### src/rtl/draw_rect_char_if.sv
// VGA pixel-stream bundle: counters, sync/blank strobes and 12-bit colour.
interface vga_if;
  logic [10:0] hcount;
  logic [10:0] vcount;
  logic        hsync;
  logic        vsync;
  logic        hblnk;
  logic        vblnk;
  logic [11:0] rgb;

  modport in  (input  hcount, vcount, hsync, vsync, hblnk, vblnk, rgb);
  modport out (output hcount, vcount, hsync, vsync, hblnk, vblnk, rgb);
endinterface

### src/rtl/draw_rect_char.sv
// Text overlay: a 16x16 grid of 8x16 glyphs at (X0,Y0), fed by external
// char-code and font ROMs with a fixed two-cycle round trip.
module draw_rect_char #(
  parameter logic [10:0] X0       = 11'd16,
  parameter logic [10:0] Y0       = 11'd16,
  parameter logic [11:0] FG_COLOR = 12'hFFF
) (
  input  logic       clk,
  input  logic       rst,
  vga_if.in          vii,
  vga_if.out         vio,
  output logic [7:0] char_xy,
  output logic [3:0] char_line,
  input  logic [7:0] char_pixels
);

  typedef struct packed {
    logic [10:0] hcount;
    logic [10:0] vcount;
    logic        hsync;
    logic        vsync;
    logic        hblnk;
    logic        vblnk;
    logic [11:0] rgb;
  } vga_t;

  typedef struct packed {
    vga_t       pix;
    logic       in_area;
    logic [2:0] x_pix;
  } stage_t;

  function automatic logic area_hit(input logic [10:0] h, input logic [10:0] v);
    logic [11:0] h_ext;
    logic [11:0] v_ext;
    h_ext = {1'b0, h};
    v_ext = {1'b0, v};
    return (h_ext >= {1'b0, X0}) && (h_ext < ({1'b0, X0} + 12'd128)) &&
           (v_ext >= {1'b0, Y0}) && (v_ext < ({1'b0, Y0} + 12'd256));
  endfunction

  function automatic logic glyph_bit(input logic [7:0] pixels, input logic [2:0] idx);
    return pixels[3'd7 - idx];
  endfunction

  logic       in_area;
  logic [6:0] x_rel;
  logic [7:0] y_rel;

  logic [7:0] char_xy_d,   char_xy_q;
  logic [3:0] char_line_d, char_line_q;
  stage_t     stg_p1_d, stg_p1_q;
  stage_t     stg_p2_d, stg_p2_q;
  stage_t     stg_p3_d, stg_p3_q;
  vga_t       out_d,    out_q;

  always_comb begin
    // Stage 0 -> 1: area test and ROM addressing on the live input.
    in_area = area_hit(vii.hcount, vii.vcount);
    // Only the low bits of the offsets are ever consumed; modular subtraction
    // on the narrowed operands yields the same bits.
    x_rel = vii.hcount[6:0] - X0[6:0];
    y_rel = vii.vcount[7:0] - Y0[7:0];

    char_xy_d   = in_area ? {y_rel[7:4], x_rel[6:3]} : 8'd0;
    char_line_d = in_area ? y_rel[3:0] : 4'd0;

    stg_p1_d.pix.hcount = vii.hcount;
    stg_p1_d.pix.vcount = vii.vcount;
    stg_p1_d.pix.hsync  = vii.hsync;
    stg_p1_d.pix.vsync  = vii.vsync;
    stg_p1_d.pix.hblnk  = vii.hblnk;
    stg_p1_d.pix.vblnk  = vii.vblnk;
    stg_p1_d.pix.rgb    = vii.rgb;
    stg_p1_d.in_area    = in_area;
    stg_p1_d.x_pix      = x_rel[2:0];

    // Stages 1 -> 3: pure delay covering the ROM round trip.
    stg_p2_d = stg_p1_q;
    stg_p3_d = stg_p2_q;

    // Stage 3 -> output: glyph bit from the font ROM selects the overlay.
    out_d = stg_p3_q.pix;
    if (stg_p3_q.in_area && glyph_bit(char_pixels, stg_p3_q.x_pix) &&
        !(stg_p3_q.pix.hblnk || stg_p3_q.pix.vblnk)) begin
      out_d.rgb = FG_COLOR;
    end
  end

  always_ff @(posedge clk) begin
    if (rst) begin
      char_xy_q   <= '0;
      char_line_q <= '0;
      stg_p1_q    <= '0;
      stg_p2_q    <= '0;
      stg_p3_q    <= '0;
      out_q       <= '0;
    end else begin
      char_xy_q   <= char_xy_d;
      char_line_q <= char_line_d;
      stg_p1_q    <= stg_p1_d;
      stg_p2_q    <= stg_p2_d;
      stg_p3_q    <= stg_p3_d;
      out_q       <= out_d;
    end
  end

  assign char_xy    = char_xy_q;
  assign char_line  = char_line_q;
  assign vio.hcount = out_q.hcount;
  assign vio.vcount = out_q.vcount;
  assign vio.hsync  = out_q.hsync;
  assign vio.vsync  = out_q.vsync;
  assign vio.hblnk  = out_q.hblnk;
  assign vio.vblnk  = out_q.vblnk;
  assign vio.rgb    = out_q.rgb;

endmodule

### src/flat_wrapper.sv
// flat-port wrapper written by rule: the top's interface ports become plain ports
module draw_rect_char_flat 
#(
  parameter logic [10:0] X0       = 11'd16,
  parameter logic [10:0] Y0       = 11'd16,
  parameter logic [11:0] FG_COLOR = 12'hFFF
)
  (clk, rst, char_xy, char_line, char_pixels, vii_hcount, vii_vcount, vii_hsync, vii_vsync, vii_hblnk, vii_vblnk, vii_rgb, vio_hcount, vio_vcount, vio_hsync, vio_vsync, vio_hblnk, vio_vblnk, vio_rgb);
  vga_if vii_i ();
  vga_if vio_i ();
  input  logic clk;
  input  logic rst;
  output logic [7:0] char_xy;
  output logic [3:0] char_line;
  input  logic [7:0] char_pixels;
  input wire logic [$bits(vii_i.hcount)-1:0] vii_hcount;
  input wire logic [$bits(vii_i.vcount)-1:0] vii_vcount;
  input wire logic [$bits(vii_i.hsync)-1:0] vii_hsync;
  input wire logic [$bits(vii_i.vsync)-1:0] vii_vsync;
  input wire logic [$bits(vii_i.hblnk)-1:0] vii_hblnk;
  input wire logic [$bits(vii_i.vblnk)-1:0] vii_vblnk;
  input wire logic [$bits(vii_i.rgb)-1:0] vii_rgb;
  output wire logic [$bits(vio_i.hcount)-1:0] vio_hcount;
  output wire logic [$bits(vio_i.vcount)-1:0] vio_vcount;
  output wire logic [$bits(vio_i.hsync)-1:0] vio_hsync;
  output wire logic [$bits(vio_i.vsync)-1:0] vio_vsync;
  output wire logic [$bits(vio_i.hblnk)-1:0] vio_hblnk;
  output wire logic [$bits(vio_i.vblnk)-1:0] vio_vblnk;
  output wire logic [$bits(vio_i.rgb)-1:0] vio_rgb;
  assign vii_i.hcount = vii_hcount;
  assign vii_i.vcount = vii_vcount;
  assign vii_i.hsync = vii_hsync;
  assign vii_i.vsync = vii_vsync;
  assign vii_i.hblnk = vii_hblnk;
  assign vii_i.vblnk = vii_vblnk;
  assign vii_i.rgb = vii_rgb;
  assign vio_hcount = vio_i.hcount;
  assign vio_vcount = vio_i.vcount;
  assign vio_hsync = vio_i.hsync;
  assign vio_vsync = vio_i.vsync;
  assign vio_hblnk = vio_i.hblnk;
  assign vio_vblnk = vio_i.vblnk;
  assign vio_rgb = vio_i.rgb;
  draw_rect_char #(.X0(X0), .Y0(Y0), .FG_COLOR(FG_COLOR)) u_core (.clk(clk), .rst(rst), .vii(vii_i), .vio(vio_i), .char_xy(char_xy), .char_line(char_line), .char_pixels(char_pixels));
endmodule
### config.mk
export PLATFORM = asap7
export DESIGN_NAME = draw_rect_char_flat
export DESIGN_NICKNAME = d
export VERILOG_FILES = /design/src/rtl/draw_rect_char_if.sv /design/src/rtl/draw_rect_char.sv /design/src/flat_wrapper.sv
export SDC_FILE = /design/constraint.sdc
export NUM_CORES = 1
export LEC_CHECK = 0
export BUFFER_PORTS_ARGS = -buffer_cell BUFx2_ASAP7_75t_R
export CORE_MARGIN = 1
export CORE_UTILIZATION = 47
export CORNER = BC
export CTS_CLUSTER_DIAMETER = 15
export DETAILED_ROUTE_END_ITERATION = 10
export GPL_TIMING_DRIVEN = 0
export PLACE_DENSITY = 0.7
export SLEW_MARGIN = 5
export SYNTH_ARGS = -nofsm -noshare
export SYNTH_HDL_FRONTEND = slang
export SYNTH_SLANG_ARGS = --single-unit
### constraint.sdc
# times in ps, capacitances in fF
create_clock -name clk -period 205 [get_ports clk]
set_input_delay 41 -clock clk [delete_from_list [all_inputs] [get_ports clk]]
set_output_delay 41 -clock clk [all_outputs]
set_load 1 [all_outputs]
### asap7_excerpts/config.mk
# Some lines of asap7/config.mk
# A value set with ?= is a default, which the design's own settings replace.
export DONT_USE_CELLS          = *x1p*_ASAP7* *xp*_ASAP7*
export DONT_USE_CELLS          += SDF* ICG*
export IO_PLACER_H             ?= M4
export IO_PLACER_V             ?= M5
export MIN_ROUTING_LAYER       ?= M2
export MIN_CLK_ROUTING_LAYER   ?= M4
export MAX_ROUTING_LAYER       ?= M7
### asap7_excerpts/tech.lef
# Some lines of asap7/lef/asap7_tech_1x_201209.lef
LAYER M1
  TYPE ROUTING ;
  DIRECTION VERTICAL ;
  PITCH 0.036 ;
  WIDTH 0.018 ;
END M1
LAYER M2
  TYPE ROUTING ;
  DIRECTION HORIZONTAL ;
  WIDTH 0.018 ;
  PITCH 0.045 0.036 ;
END M2
LAYER M3
  TYPE ROUTING ;
  DIRECTION VERTICAL ;
  PITCH 0.036 ;
  WIDTH 0.018 ;
END M3
LAYER M4
  TYPE ROUTING ;
  DIRECTION HORIZONTAL ;
  PITCH 0.048 ;
  WIDTH 0.024 ;
END M4
LAYER M5
  TYPE ROUTING ;
  DIRECTION VERTICAL ;
  PITCH 0.048 ;
  WIDTH 0.024 ;
END M5
LAYER M6
  TYPE ROUTING ;
  DIRECTION HORIZONTAL ;
  PITCH 0.064 ;
  WIDTH 0.032 ;
END M6
LAYER M7
  TYPE ROUTING ;
  DIRECTION VERTICAL ;
  PITCH 0.064 ;
  WIDTH 0.032 ;
  TYPE ROUTING ;
  DIRECTION VERTICAL ;
END M7
# Some lines of asap7/lef/asap7sc7p5t_28_R_1x_220121a.lef
SITE asap7sc7p5t
  CLASS CORE ;
  SIZE 0.054 BY 0.270 ;
END asap7sc7p5t
### asap7_excerpts/setRC.tcl
# Some lines of asap7/setRC.tcl
# kohm/um and fF/um, for estimates until the routed wires are extracted.
set_layer_rc -layer M2 -resistance 4.62311E-02 -capacitance 1.84542E-01
set_layer_rc -layer M3 -resistance 3.63251E-02 -capacitance 1.53955E-01
set_layer_rc -layer M4 -resistance 2.03083E-02 -capacitance 1.89434E-01
set_layer_rc -layer M5 -resistance 1.93005E-02 -capacitance 1.71593E-01
set_layer_rc -layer M6 -resistance 1.18619E-02 -capacitance 1.76146E-01
set_layer_rc -layer M7 -resistance 1.25311E-02 -capacitance 1.47030E-01
set_wire_rc -signal -resistance 3.23151E-02 -capacitance 1.73323E-01
set_wire_rc -clock -resistance 5.13971E-02 -capacitance 1.44549E-01
### asap7_excerpts/cells.lib
/* Excerpt of the cell library that the flow read, with its values unchanged. It holds, for a
   selection of cell families, the type with the most total area after synthesis of the first run.
   Some cells of the worst setup path after synthesis of the first run are included. Delay tables
   are given for some arcs of that path, cut to the rows and columns near its slews and loads. Of an
   arc's conditions, only those that set its delay on the path are kept. The other tables are
   samples, cut to their first index points. Units and nominal conditions, the same in each file,
   are given once. Other cells, attributes and tables are omitted. */
/* asap7/lib/NLDM/asap7sc7p5t_INVBUF_RVT_FF_nldm_220122.lib.gz */
library (asap7sc7p5t_INVBUF_RVT_FF_nldm_211120) {
  delay_model : table_lookup;
  capacitive_load_unit (1,ff);
  leakage_power_unit : "1pW";
  time_unit : "1ps";
  voltage_unit : "1V";
  nom_temperature : 0;
  nom_voltage : 0.77;
  operating_conditions (PVT_0P77V_0C) {
    process : 1;
    temperature : 0;
    voltage : 0.77;
  }
  lu_table_template (delay_template_7x7_x1) {
    variable_1 : input_net_transition;
    variable_2 : total_output_net_capacitance;
  }
  cell (BUFx6f_ASAP7_75t_R) {
    area : 0.1458;
    pin (Y) {
      direction : output;
      function : "A";
      max_capacitance : 184.32;
      timing () {
        related_pin : "A";
        timing_sense : positive_unate;
        timing_type : combinational;
        cell_rise (delay_template_7x7_x1) {
          index_1 ("10, 20, 40");
          index_2 ("2.88, 5.76, 11.52");
          values ( \
            "12.7552, 14.4453, 17.3573", \
            "15.2904, 17.0001, 19.9247", \
            "18.7636, 20.5212, 23.5191" \
          );
        }
      }
    }
    pin (A) {
      direction : input;
      capacitance : 1.33316;
    }
  }
  cell (INVx1_ASAP7_75t_R) {
    area : 0.04374;
    leakage_power () {
      value : 32.6162;
    }
    pin (Y) {
      direction : output;
      function : "!A";
      max_capacitance : 46.08;
    }
    pin (A) {
      direction : input;
      capacitance : 0.683716;
    }
  }
}
/* asap7/lib/NLDM/asap7sc7p5t_OA_RVT_FF_nldm_211120.lib.gz */
library (asap7sc7p5t_OA_RVT_FF_nldm_211120) {
  lu_table_template (delay_template_7x7_x1) {
    variable_1 : input_net_transition;
    variable_2 : total_output_net_capacitance;
  }
  cell (OA21x2_ASAP7_75t_R) {
    area : 0.10206;
    pin (Y) {
      direction : output;
      function : "(A1 * B) + (A2 * B)";
      max_capacitance : 92.16;
      timing () {
        related_pin : "B";
        timing_sense : positive_unate;
        timing_type : combinational;
        when : "(A1 * !A2)";
        cell_rise (delay_template_7x7_x1) {
          index_1 ("5, 10");
          index_2 ("1.44, 2.88");
          values ( \
            "16.2206, 18.7715", \
            "17.1387, 19.688" \
          );
        }
      }
    }
    pin (A1) {
      direction : input;
      capacitance : 0.618357;
    }
    pin (A2) {
      direction : input;
      capacitance : 0.64849;
    }
    pin (B) {
      direction : input;
      capacitance : 0.636321;
    }
  }
}
/* asap7/lib/NLDM/asap7sc7p5t_SIMPLE_RVT_FF_nldm_211120.lib.gz */
library (asap7sc7p5t_SIMPLE_RVT_FF_nldm_250407) {
  lu_table_template (delay_template_7x7) {
    variable_1 : input_net_transition;
    variable_2 : total_output_net_capacitance;
  }
  power_lut_template (power_template_7x7) {
    variable_1 : input_transition_time;
    variable_2 : total_output_net_capacitance;
  }
  cell (AND2x2_ASAP7_75t_R) {
    area : 0.08748;
    cell_leakage_power : 91.3895;
    leakage_power () {
      value : 91.3895;
    }
    pin (Y) {
      direction : output;
      function : "(A * B)";
      max_capacitance : 92.16;
    }
    pin (A) {
      direction : input;
      capacitance : 0.565527;
    }
    pin (B) {
      direction : input;
      capacitance : 0.577011;
    }
  }
  cell (AND3x1_ASAP7_75t_R) {
    area : 0.08748;
    pin (Y) {
      direction : output;
      function : "(A * B * C)";
      max_capacitance : 46.08;
      timing () {
        related_pin : "B";
        timing_sense : positive_unate;
        timing_type : combinational;
        cell_rise (delay_template_7x7) {
          index_1 ("10, 20, 40");
          index_2 ("0.72, 1.44, 2.88");
          values ( \
            "17.7186, 20.3156, 24.7689", \
            "19.5793, 22.1907, 26.653", \
            "22.2795, 24.9614, 29.5257" \
          );
        }
      }
    }
    pin (A) {
      direction : input;
      capacitance : 0.653322;
    }
    pin (B) {
      direction : input;
      capacitance : 0.612447;
    }
    pin (C) {
      direction : input;
      capacitance : 0.645417;
    }
  }
  cell (NOR2x1_ASAP7_75t_R) {
    area : 0.08748;
    cell_leakage_power : 45.8729;
    leakage_power () {
      value : 45.8729;
    }
    pin (Y) {
      direction : output;
      function : "(!A * !B)";
      max_capacitance : 46.08;
      internal_power () {
        related_pin : "B";
        rise_power (power_template_7x7) {
          index_1 ("5, 10, 20");
          index_2 ("0.72, 1.44, 2.88");
          values ( \
            "0.582777, 0.596245, 0.607077", \
            "0.567803, 0.578972, 0.593691", \
            "0.565157, 0.570824, 0.580211" \
          );
        }
      }
    }
    pin (A) {
      direction : input;
      capacitance : 1.08944;
    }
    pin (B) {
      direction : input;
      capacitance : 1.10419;
    }
  }
  cell (NOR3x1_ASAP7_75t_R) {
    area : 0.16038;
    pin (Y) {
      direction : output;
      function : "(!A * !B * !C)";
      max_capacitance : 46.08;
      timing () {
        related_pin : "C";
        timing_sense : negative_unate;
        timing_type : combinational;
        cell_rise (delay_template_7x7) {
          index_1 ("5, 10, 20");
          index_2 ("0.72, 1.44, 2.88");
          values ( \
            "8.70998, 10.6374, 14.4252", \
            "9.84911, 11.7959, 15.6002", \
            "11.361, 13.5106, 17.5203" \
          );
        }
      }
    }
    pin (A) {
      direction : input;
      capacitance : 1.43523;
    }
    pin (B) {
      direction : input;
      capacitance : 1.39649;
    }
    pin (C) {
      direction : input;
      capacitance : 1.3572;
    }
  }
}
/* asap7/lib/NLDM/asap7sc7p5t_SEQ_RVT_FF_nldm_220123.lib */
library (asap7sc7p5t_SEQ_RVT_FF_nldm_220123) {
  power_lut_template (passive_power_template_7x1) {
    variable_1 : input_transition_time;
  }
  cell (DFFHQNx1_ASAP7_75t_R) {
    area : 0.2916;
    leakage_power () {
      value : 150.698;
    }
    pin (QN) {
      direction : output;
      function : "IQN";
      max_capacitance : 46.08;
    }
    pin (CLK) {
      direction : input;
      capacitance : 0.52201;
      internal_power () {
        when : "(!D * !QN)";
        fall_power (passive_power_template_7x1) {
          index_1 ("5, 10");
          values ( \
            "0.729938, 0.724046" \
          );
        }
      }
    }
    pin (D) {
      direction : input;
      capacitance : 0.62135;
    }
    ff (IQN,IQNN) {
      clocked_on : "CLK";
      next_state : "!D";
    }
  }
}
The excerpt's cells in the synthesized netlist of the first run

Cells by type:

| cell                          | number | area of all instances (um2) |
|---|---|---|
| DFFHQNx1                      | 167    | 48.697 |
| NOR2x1                        | 106    | 9.273 |
| AND2x2                        | 51     | 4.461 |
| INVx1                         | 69     | 3.018 |
| NOR3x1                        | 3      | 0.481 |
| AND3x1                        | 4      | 0.350 |
| OA21x2                        | 3      | 0.306 |
| BUFx6f                        | 1      | 0.146 |
| types not in the excerpt (15) | 50     | 5.118 |
| total                         | 454    | 71.850 |

Worst setup path after synthesis of the first run, arc by arc

No wires, ideal clock.

Kind: input port to flip-flop
Arrival at the input port: 41.0 ps

Arcs:

| cell   | arc    | edge in and out | input transition (ps) | output load (fF) | arc delay (ps) | arrival at the output (ps) |
|---|---|---|---|---|---|---|
| BUFx3  | A to Y | fall to fall    | 0.0                   | 4.83             | 14.0           | 55.0 |
| OR4x1  | D to Y | fall to fall    | 11.3                  | 1.36             | 29.0           | 84.0 |
| NOR3x1 | C to Y | fall to rise    | 13.3                  | 1.71             | 13.1           | 97.1 |
| AND3x1 | B to Y | rise to rise    | 16.3                  | 1.91             | 23.0           | 120.1 |
| BUFx6f | A to Y | rise to rise    | 16.0                  | 5.92             | 16.1           | 136.1 |
| OA21x2 | B to Y | rise to rise    | 9.5                   | 0.62             | 15.6           | 151.7 |

Arrival: 151.7 ps
Required time: 189.9 ps
Path slack: 38.2 ps

==> results.cfg, run 1 <==
[outcome]
status = completed

[critical_path]
r2r_slack_ps = 45
r2r_start = u_core.stg_p3_q[1]$_SDFF_PP0_
arrival_ps = 120
critPathTopFamily = flip-flops
cp_data_required_time_ps = 164
reg2reg_depth = 5
r2r_end = u_core.vio.rgb[2]$_SDFF_PP0_
crit_type = reg -> out
cp_max_fo = 1
startpoint_type = register
end_kind = primary output
crit_chain = INVx1, BUFx2
cp_slowest_cell = DFFHQNx1
slowest_delay_ps = 39
path_buf_inv = 2

[place]
hpwlAfterDp_um = 705
place_ws_ps = 20.95
portBuffers = 96
placed_cell_area_sq_um = 81.47
gp_congestion = 0.5372

[drt]
firstDrtPassIters = 3
postRouteAntennaNets = 0
drtIter0Drc = 44
wire_per_inst_um = 1.308
routed-via-count = 3624
drc = 0
wl_um = 931
viasPerCell = 5.090

[cells_and_area]
finalNetCount = 658
final_common_cell = DFFHQNx1
layout_common_cells = DFFHQNx1 (167), BUFx2 (158), NOR2x1 (106), INVx1 (69), AND2x2 (51)
final_layout_size_suffix_gt1_share_pct = 40.19
n_antenna_cell = 0
fin_area_sq_um = 89.86
syn_to_final_growth_pct = 25.06
utilization_pct = 60.07

[sta]
finalWorstPathRequiredPeriod_ps = 161.5
grt_setup_unrepaired = false
finalClockSkew_ps = 3.290
layout_setup_ws_ps = 43.54
finalSetupViolCount = 0
fmax_mhz = 6194
period_share_pct = 78.76
final-hold-violation-count = 0
tns_ps = 0
worst_pin_slew_ps = 44.89
max-slew-margin-rel_pct = 85.97
drv_slew = 0

[clock_tree]
numCtsBuffers = 17
clock_sinks = 167
cts.clk_slew.worst_paths_ps = 12
insertion_delay_ps = 61
htree_levels = 4
cts-root-buf = BUFx4
post_cts_resize_count = 0
cts_tree = built
clk_path_buf_depth = 2

[synth]
syn_inst = 454
yosysSeqAreaShare_pct = 67.78
syn_area_per_cell_sq_um = 0.1583
ys_ff_latch = 167
synth.distinct_cells = 23
ys_warn_count = 1
synth_area_sq_um = 71.85
synth_nets = 502

[floorplanning]
rows = 45
start_util_pct = 48.03
dieWidth_um = 14.36
die_area_sq_um = 206.3
die_h_um = 14.36
core-area_sq_um = 149.6
ioPinCount = 98

[power]
swShare_pct = 20.29
p_clk_share_pct = 44.2
power_frac_comb_pct = 5.3
seq_power_share_pct = 50.5
p_int_w = 0.002023
power_switching_w = 0.0005149
power.density_nw_per_um2 = 28240
vdd_drop_max_mv = 8.928
leakage_nw = 52.66

[grt]
grt-ovfl-total = 0
grt_max_degree = 17
grt_pass1_vias = 3544
grt_first_pass_wirelength_mm = 1.501
grtUsageTotal_pct = 5.845

[hold_path]
hold_depth = 3
min_to = u_core.stg_p1_q[4]$_SDFF_PP0_
hold_class = in -> reg
worstHoldStart = vii_rgb[0]

[job]
drv_cap = 0
[worst register-to-register path, stage delays in order (launching register included)]
cell and delay [ps]:
DFFHQNx1 49, INVx1 20, AO21x1 16, OA222x2 27
BUFx2 21, AO22x1 19
[cell usage after synthesis]
library cell / count / area [sq um]
AND2x2: 51 / 4.461
AND3x1: 4 / 0.3499
AND4x1: 1 / 0.1021
AO21x1: 5 / 0.4374
AO22x1: 12 / 1.575
BUFx2: 18 / 1.312
BUFx3: 1 / 0.08748
BUFx6f: 1 / 0.1458
DFFHQNx1: 167 / 48.70
INVx1: 69 / 3.018
INVx2: 1 / 0.05832
NAND2x1: 2 / 0.1750
NOR2x1: 106 / 9.273
NOR3x1: 3 / 0.4811
OA211x2: 1 / 0.1166
OA21x2: 3 / 0.3062
OA222x2: 1 / 0.1750
OA31x2: 1 / 0.2187
OR2x2: 1 / 0.08748
OR3x1: 1 / 0.08748
OR4x1: 2 / 0.2041
XNOR2x2: 1 / 0.1604
XOR2x2: 2 / 0.3208
[metal layers]
metal	up-vias	wire [um]	track usage, %
M7	-	0	0
M6	0	0	0
M5	0	45	2.935
M4	48	86	3.369
M3	151	438	11.67
M2	1777	360	10.76
M1	1648	-	-
[worst max path at each step]
stage | from | to | slack, ps | cells after the start
after floorplan | rst | u_core.char_xy[6]$_SDFF_PP0_ | 38 | 6
after global placement | vii_vcount[4] | u_core.char_xy[6]$_SDFF_PP0_ | 22 | 6
after detailed placement | vii_vcount[4] | u_core.char_xy[6]$_SDFF_PP0_ | 21 | 6
after CTS | u_core.vio.hcount[9]$_SDFF_PP0_ | vio_hcount[9] | 43 | 2
after global routing | u_core.vio.vcount[0]$_SDFF_PP0_ | vio_vcount[0] | 38 | 2
final | u_core.vio.hcount[9]$_SDFF_PP0_ | vio_hcount[9] | 44 | 2
[final cells by class]
cell class | count | area [sq um]
fill | 654 | 59.73
sequential | 167 | 48.70
multi-input combinational | 197 | 18.53
timing repair buffer | 137 | 9.987
clock buffer | 27 | 5.074
inverter | 70 | 3.076
tap | 90 | 2.624
buffer | 20 | 1.545
clock inverter | 4 | 0.3208
[flip-flops by register name, indices dropped and copies added, names as in the netlist]
register / cells
u_core.vio.rgb: 12
u_core.char_xy: 8
u_core.vio.hcount: 11
u_core.vio.vsync: 1
u_core.vio.hsync: 1
u_core.vio.hblnk: 1
u_core.stg_p3_q: 15
u_core.stg_p1_q: 39
u_core.vio.vblnk: 1
u_core.vio.vcount: 11
u_core.char_line: 4
u_core.out_d: 24
u_core.stg_p2_q: 39
[stage by stage]
step	std cells	hold WS [ps]	total power, W
after floorplan	454	32.78	0.001395
after global placement	640	32.97	0.001433
after detailed placement	640	33.02	0.001435
after CTS	709	1.505	0.002550
after global routing	712	0.1127	0.002590
final	712	3.287	0.002538
[what timing repair did]
action / in CTS / in global routing
hold buffers: 38 / 3
setup buffers: 0 / 0
endpoints found under the hold margin: 44 / 3
[logic make-up (layout without fill, tap and decap cells)]
group | count (synthesis) | count (layout) | synth area share, %
compound gates | 23 | 23 | 3.937
flops | 167 | 167 | 67.78
buf+inv | 90 | 258 | 6.433
xor+xnor | 3 | 3 | 0.6696
simple gates | 171 | 171 | 21.19
[power by group through the flow]
stage / clock, W / combinational (W) / sequential (W)
floorplan: 0 / 0.0000790 / 0.00132
global placement: 0 / 0.000116 / 0.00132
detailed placement: 0 / 0.000117 / 0.00132
CTS: 0.00113 / 0.000133 / 0.00128
global route: 0.00117 / 0.000141 / 0.00128
finish: 0.00112 / 0.000134 / 0.00128
Power figures use the tool's default switching activity.
==> inputs of run 2 (changes only) <==
--- a/config.mk
+++ b/config.mk
@@ -5,6 +5,7 @@
 export SDC_FILE = /design/constraint.sdc
 export NUM_CORES = 1
 export LEC_CHECK = 0
+export ABC_AREA = 1
 export BUFFER_PORTS_ARGS = -buffer_cell BUFx2_ASAP7_75t_R
 export CORE_MARGIN = 1
 export CORE_UTILIZATION = 47
@@ -12,7 +13,7 @@
 export CTS_CLUSTER_DIAMETER = 15
 export DETAILED_ROUTE_END_ITERATION = 10
 export GPL_TIMING_DRIVEN = 0
-export PLACE_DENSITY = 0.7
+export PLACE_DENSITY = 0.73
 export SLEW_MARGIN = 5
 export SYNTH_ARGS = -nofsm -noshare
 export SYNTH_HDL_FRONTEND = slang
==> constraint.sdc (replaced) <==
# times in ps, capacitances in fF
create_clock -name clk -period 140 [get_ports clk]
set_input_delay 28 -clock clk [delete_from_list [all_inputs] [get_ports clk]]
set_output_delay 28 -clock clk [all_outputs]
set_load 1 [all_outputs]
==> results.cfg, run 2 <==
[synth]
synth_area_leaders = DFFHQNx1 (66%), NOR2x1 (18%), INVx1 (5.3%)
synth_area_sq_um = 74.34
synth.distinct_cells = 17
ys_ff_latch = 167
yosys.area.top_type = DFFHQNx1
ys_warn_count = 1
synth_most_common_cell = DFFHQNx1
syn_area_per_cell_sq_um = 0.1552
syn_inst = 479
synth_nets = 527
synth_top_area_share_pct = 65.50
synth_ff_type = DFFHQNx1
synthTopCellsByCount = DFFHQNx1 (167), NOR2x1 (151), INVx1 (90)
yosysSeqAreaShare_pct = 65.50
async_flop_share_pct = 0

[floorplanning]
die_area_sq_um = 212.5
rows = 46
die_h_um = 14.58
core-area_sq_um = 155.6
dieWidth_um = 14.58
start_util_pct = 47.78
ioPinCount = 98

[grt]
grt_pass1_vias = 4135
grt_first_pass_wirelength_mm = 1.712
grt-ovfl-total = 0
grtUsageTotal_pct = 6.445
grt_max_degree = 17

[power]
power_frac_comb_pct = 6.6
power.density_nw_per_um2 = 39180
p_clk_share_pct = 44.7
swShare_pct = 21.37
leakage_nw = 57.07
power_switching_w = 0.0008233
vdd_drop_max_mv = 10.71
p_int_w = 0.003029
seq_power_share_pct = 48.7

[critical_path]
cp_max_fo = 6
end_kind = register
arrival_ps = 205
startpoint_type = register
cp-startpoint = u_core.stg_p3_q[0]$_SDFF_PP0_
r2r_start = u_core.stg_p3_q[0]$_SDFF_PP0_
cp_data_required_time_ps = 189
crit_chain = BUFx6f, INVx5, NOR2x1, NOR2x1, NOR2x1, AOI21x1, NAND2x2, BUFx6f, AOI21x1
crit_type = reg -> reg
critPathTopFamily = buffers and inverters
critPathMostFrequentCell = NOR2x1
slowest_delay_ps = 37
cp_slowest_cell = DFFHQNx1
path_buf_inv = 3

[clock_tree]
cts_tree = built
htree_levels = 4
cts.clk_slew.worst_paths_ps = 12
cts-root-buf = BUFx4
numCtsBuffers = 17
clock_sinks = 167
insertion_delay_ps = 62
clk_path_buf_depth = 2

[drt]
routed-via-count = 3925
wl_mm = 1.030
drtIter0Drc = 44
wire_per_inst_um = 1.284
drc = 0
postRouteAntennaNets = 0
firstDrtPassIters = 4
viasPerCell = 4.894

[hold_path]
hold_class = in -> reg
worstHoldStart = vii_rgb[5]

[place]
portBuffers = 97
gp_congestion = 0.5280
hpwlAfterDp_um = 703.8
placed_cell_area_sq_um = 84.16

[cells_and_area]
layout_common_cells = DFFHQNx1 (167), BUFx2 (164), NOR2x1 (151), INVx1 (90), BUFx3 (52)
final_layout_size_suffix_gt1_share_pct = 36.90
final_common_cell = DFFHQNx1
fin_area_sq_um = 98.34
n_antenna_cell = 0
finalNetCount = 745
syn_to_final_growth_pct = 32.28

[outcome]
status = finished, violations left
violations = setup timing

[sta]
fmax_mhz = 6406
period_share_pct = 111.5
max-slew-margin-rel_pct = 84.88
grt_setup_unrepaired = true
final-hold-violation-count = 0
drv_slew = 0
hold_slack_ps = 3.054
finalSetupViolCount = 61
finalWorstPathRequiredPeriod_ps = 156.1
worst_pin_slew_ps = 48.38
finalClockSkew_ps = 4.194
layout_setup_ws_ps = -16.09

[job]
drv_cap = 0
## run 2: cell count changes after synthesis, moves of 4 or more
cell / before / now
AND2x2: 51 / 0
AND3x1: 4 / 0
AO22x1: 12 / 0
AOI21x1: 0 / 15
INVx1: 69 / 90
NOR2x1: 106 / 151
NOR3x1: 3 / 12
XOR2x2: 2 / 6
## run 2: what timing repair did
| item | CTS | global route |
|---|---|---|
| pin swaps | 0 | 0 |
| endpoints found under the setup margin | 60 | 62 |
| cloned | 1 | 0 |
| hold buffers | 88 | 11 |
| setup buffers | 1 | 1 |
| resized for setup | 53 | 0 |
| endpoints found under the hold margin | 48 | 11 |
## run 2: routing by layer
| metal | track usage, % | part of all wire [%] | routed length (um) | vias up |
|---|---|---|---|---|
| M7 | 0 | 0 | 0 | - |
| M3 | 13.66 | 51 | 528 | 135 |
| M2 | 11.06 | 35 | 358 | 1926 |
| M4 | 3.795 | 8.7 | 90 | 55 |
| M1 | - | - | - | 1809 |
| M5 | 3.040 | 5.0 | 51 | 0 |
| M6 | 0 | 0 | 0 | 0 |
## run 2: metrics by stage
step	util, %	setup WS (ps)	std cells	setup TNS [ps]	total power (W)
after floorplan	-	-8.866	479	-85.88	0.002063
after global placement	54.09	-18.21	668	-1057	0.002118
after detailed placement	54.09	-20.87	668	-1135	0.002121
after CTS	62.63	-15.27	790	-467.5	0.003861
after global routing	63.20	-21.90	802	-806.5	0.003942
final	63.20	-16.09	802	-419.4	0.003853
## run 2: power groups by stage
stage               Combinational, W  Sequential [W]  Clock (W)
floorplan                   0.000136         0.00193          0
detailed placement          0.000192         0.00193          0
global route                0.000268         0.00188    0.00180
CTS                         0.000249         0.00188    0.00174
global placement            0.000189         0.00193          0
finish                      0.000255         0.00188    0.00172
## run 2: tightest hold or removal path, delay by kind of cell
| family | cells | cell delay, ps |
|---|---|---|
| and+or+nand+nor | 1 | 6 |
| buffers and inverters | 4 | 42 |
## run 2: path summary, 6_finish.rpt
kind	cells past startpoint	to	slack [ps]
max	9	u_core.vio.rgb[2]$_SDFF_PP0_	-16
max reg2reg	9	u_core.vio.rgb[2]$_SDFF_PP0_	-16
min reg2reg	1	u_core.stg_p3_q[10]$_SDFF_PP0_	30
min	5	u_core.stg_p1_q[9]$_SDFF_PP0_	3
## run 2: area by class of cell
| class | count | area (sq um) |
|---|---|---|
| plain buffers | 22 | 2.085 |
| inverters | 91 | 4.039 |
| fillers | 680 | 57.26 |
| clock inverters | 7 | 0.7873 |
| repair buffers | 199 | 15.34 |
| clock buffers | 25 | 5.132 |
| multi-input cells | 199 | 19.58 |
| well taps | 92 | 2.683 |
| flip-flops and latches | 167 | 48.70 |
## run 2: cells by family after synthesis
| family | synth area share (%) |
|---|---|
| compound gates | 2.903 |
| simple gates | 22.06 |
| buf+inv | 8.237 |
| xor+xnor | 1.294 |
| flops | 65.50 |
==> inputs of run 3 (changes only) <==
--- a/config.mk
+++ b/config.mk
@@ -6,7 +6,7 @@
 export NUM_CORES = 1
 export LEC_CHECK = 0
 export ABC_AREA = 1
-export BUFFER_PORTS_ARGS = -buffer_cell BUFx2_ASAP7_75t_R
+export BUFFER_PORTS_ARGS = -buffer_cell BUFx3_ASAP7_75t_R
 export CORE_MARGIN = 1
 export CORE_UTILIZATION = 47
 export CORNER = BC
==> results.cfg, run 3 (same netlist as run 2, synthesis figures left out) <==
[floorplanning]
start_util_pct = 47.78
die_h_um = 14.58
ioPinCount = 98
core-area_sq_um = 155.6
die_area_sq_um = 212.5
dieWidth_um = 14.58
rows = 46

[clock_tree]
clock_sinks = 167
cts.clk_slew.worst_paths_ps = 11
htree_levels = 4
cts_tree = built
cts-root-buf = BUFx4
numCtsBuffers = 17
insertion_delay_ps = 62
clk_path_buf_depth = 2

[outcome]
status = finished, violations left
violations = setup timing

[critical_path]
startpoint_type = register
arrival_ps = 204
r2r_end = u_core.vio.rgb[2]$_SDFF_PP0_
end_kind = register
cp-startpoint = u_core.stg_p3_q[0]$_SDFF_PP0_
r2r_slack_ps = -14
r2r_start = u_core.stg_p3_q[0]$_SDFF_PP0_
cp_max_fo = 7
cp_data_required_time_ps = 190
reg2reg_depth = 9
endpoint = u_core.vio.rgb[2]$_SDFF_PP0_
crit_type = reg -> reg

[place]
portBuffers = 97
placed_cell_area_sq_um = 85.57
place_ws_ps = -18.92
gp_congestion = 0.5273
hpwlAfterDp_um = 725.9

[sta]
final-hold-violation-count = 0
grt_setup_unrepaired = true
worst_pin_slew_ps = 48.49
finalClockSkew_ps = 3.813
period_share_pct = 110.0
finalSetupViolCount = 62
tns_ps = -410.0
drv_slew = 0
finalWorstPathRequiredPeriod_ps = 154.0
fmax_mhz = 6492
layout_setup_ws_ps = -14.02
max-slew-margin-rel_pct = 84.85

[cells_and_area]
final_layout_size_suffix_gt1_share_pct = 37.48
syn_to_final_growth_pct = 33.38
final_common_cell = DFFHQNx1
fin_area_sq_um = 99.16
layout_common_cells = DFFHQNx1 (167), NOR2x1 (150), BUFx2 (124), BUFx3 (101), INVx1 (90)
n_antenna_cell = 0
finalNetCount = 750

[grt]
grt_first_pass_wirelength_mm = 1.672
grtUsageTotal_pct = 6.328
grt_pass1_vias = 4019
grt_max_degree = 17
grt-ovfl-total = 0

[drt]
drtIter0Drc = 71
postRouteAntennaNets = 0
wire_per_inst_um = 1.281
firstDrtPassIters = 2
m2_length_um = 367
routed-via-count = 3936
wl_m4_um = 88
dr_wl_m3_um = 526
viasPerCell = 4.877
drc = 0
wl_mm = 1.034

[hold_path]
hold_class = in -> reg

[power]
power.density_nw_per_um2 = 38720
leakage_nw = 58.42
total_power_w = 0.003840
vdd_drop_max_mv = 11.21

[job]
drv_cap = 0
-- run 3: cell types whose count changed in the layout (fill, tap and decap cells not counted) --
cell          delta
INVx3            -3
BUFx2           -40
NOR2x2           +1
NOR2x1           -1
BUFx3           +49
BUFx12           +2
CKINVDCx5p33     -1
BUFx24           -1
BUFx4f           -1
INVx6            +1
INVx5            -1
-- run 3: final cells by class --
type | instances | area [sq um]
Clock buffer | 29 | 5.336
Timing Repair Buffer | 204 | 16.42
Clock inverter | 3 | 0.2624
Inverter | 91 | 4.039
Sequential cell | 167 | 48.70
Fill cell | 656 | 56.44
Multi-Input combinational cell | 199 | 19.64
Tap cell | 92 | 2.683
Buffer | 22 | 2.085
-- run 3: critical path: stages (launching register included) --
cell and delay, ps:
DFFHQNx1 37, BUFx6f 19, INVx5 8, NOR2x2 7, NOR2x1 8, NOR2x1 10, AOI21x1 13, NAND2x2 11
BUFx6f 17, AOI21x1 9
-- run 3: where the power goes --
group,internal (W),switching [W]
Clock,0.00105,0.000641
Sequential,0.00185,0.0000241
Combinational,0.000143,0.000127
Total,0.00305,0.000792
-- run 3: repair_timing --
action,CTS,global route
gates resized for setup,4,0
endpoints found under the hold margin,48,10
pin swaps,1,2
hold buffers,92,10
setup endpoints to repair,61,62
cloned,1,0
setup buffers,4,0
-- run 3: routing by layer --
| metal | global-route usage [%] | share of wire [%] | up-vias |
|---|---|---|---|
| M1 | - | - | 1819 |
| M2 | 10.88 | 35 | 1918 |
| M3 | 13.43 | 51 | 146 |
| M4 | 3.421 | 8.5 | 53 |
| M5 | 3.274 | 5.0 | 0 |
| M6 | 0 | 0 | 0 |
| M7 | 0 | 0 | - |
-- run 3: per-stage QoR --
stage,cells,utilization [%],hold WS [ps]
global placement,668,54.99,32.36
floorplan,479,-,25.98
finish,807,63.73,2.770
CTS,797,63.26,0.0005343
detailed placement,668,54.99,32.69
global route,807,63.73,0.2208
-- run 3: how the worst min path moves through the flow --
| stage | startpoint | end | cells past startpoint |
|---|---|---|---|
| floorplan | vii_hcount[4] | u_core.char_xy[1]$_SDFF_PP0_ | 1 |
| global placement | u_core.stg_p3_q[4]$_SDFF_PP0_ | u_core.vio.rgb[0]$_SDFF_PP0_ | 1 |
| detailed placement | u_core.stg_p3_q[4]$_SDFF_PP0_ | u_core.vio.rgb[0]$_SDFF_PP0_ | 1 |
| CTS | vii_rgb[5] | u_core.stg_p1_q[9]$_SDFF_PP0_ | 5 |
| global route | vii_hcount[9] | u_core.stg_p1_q[40]$_SDFF_PP0_ | 5 |
| finish | vii_hcount[9] | u_core.stg_p1_q[40]$_SDFF_PP0_ | 5 |
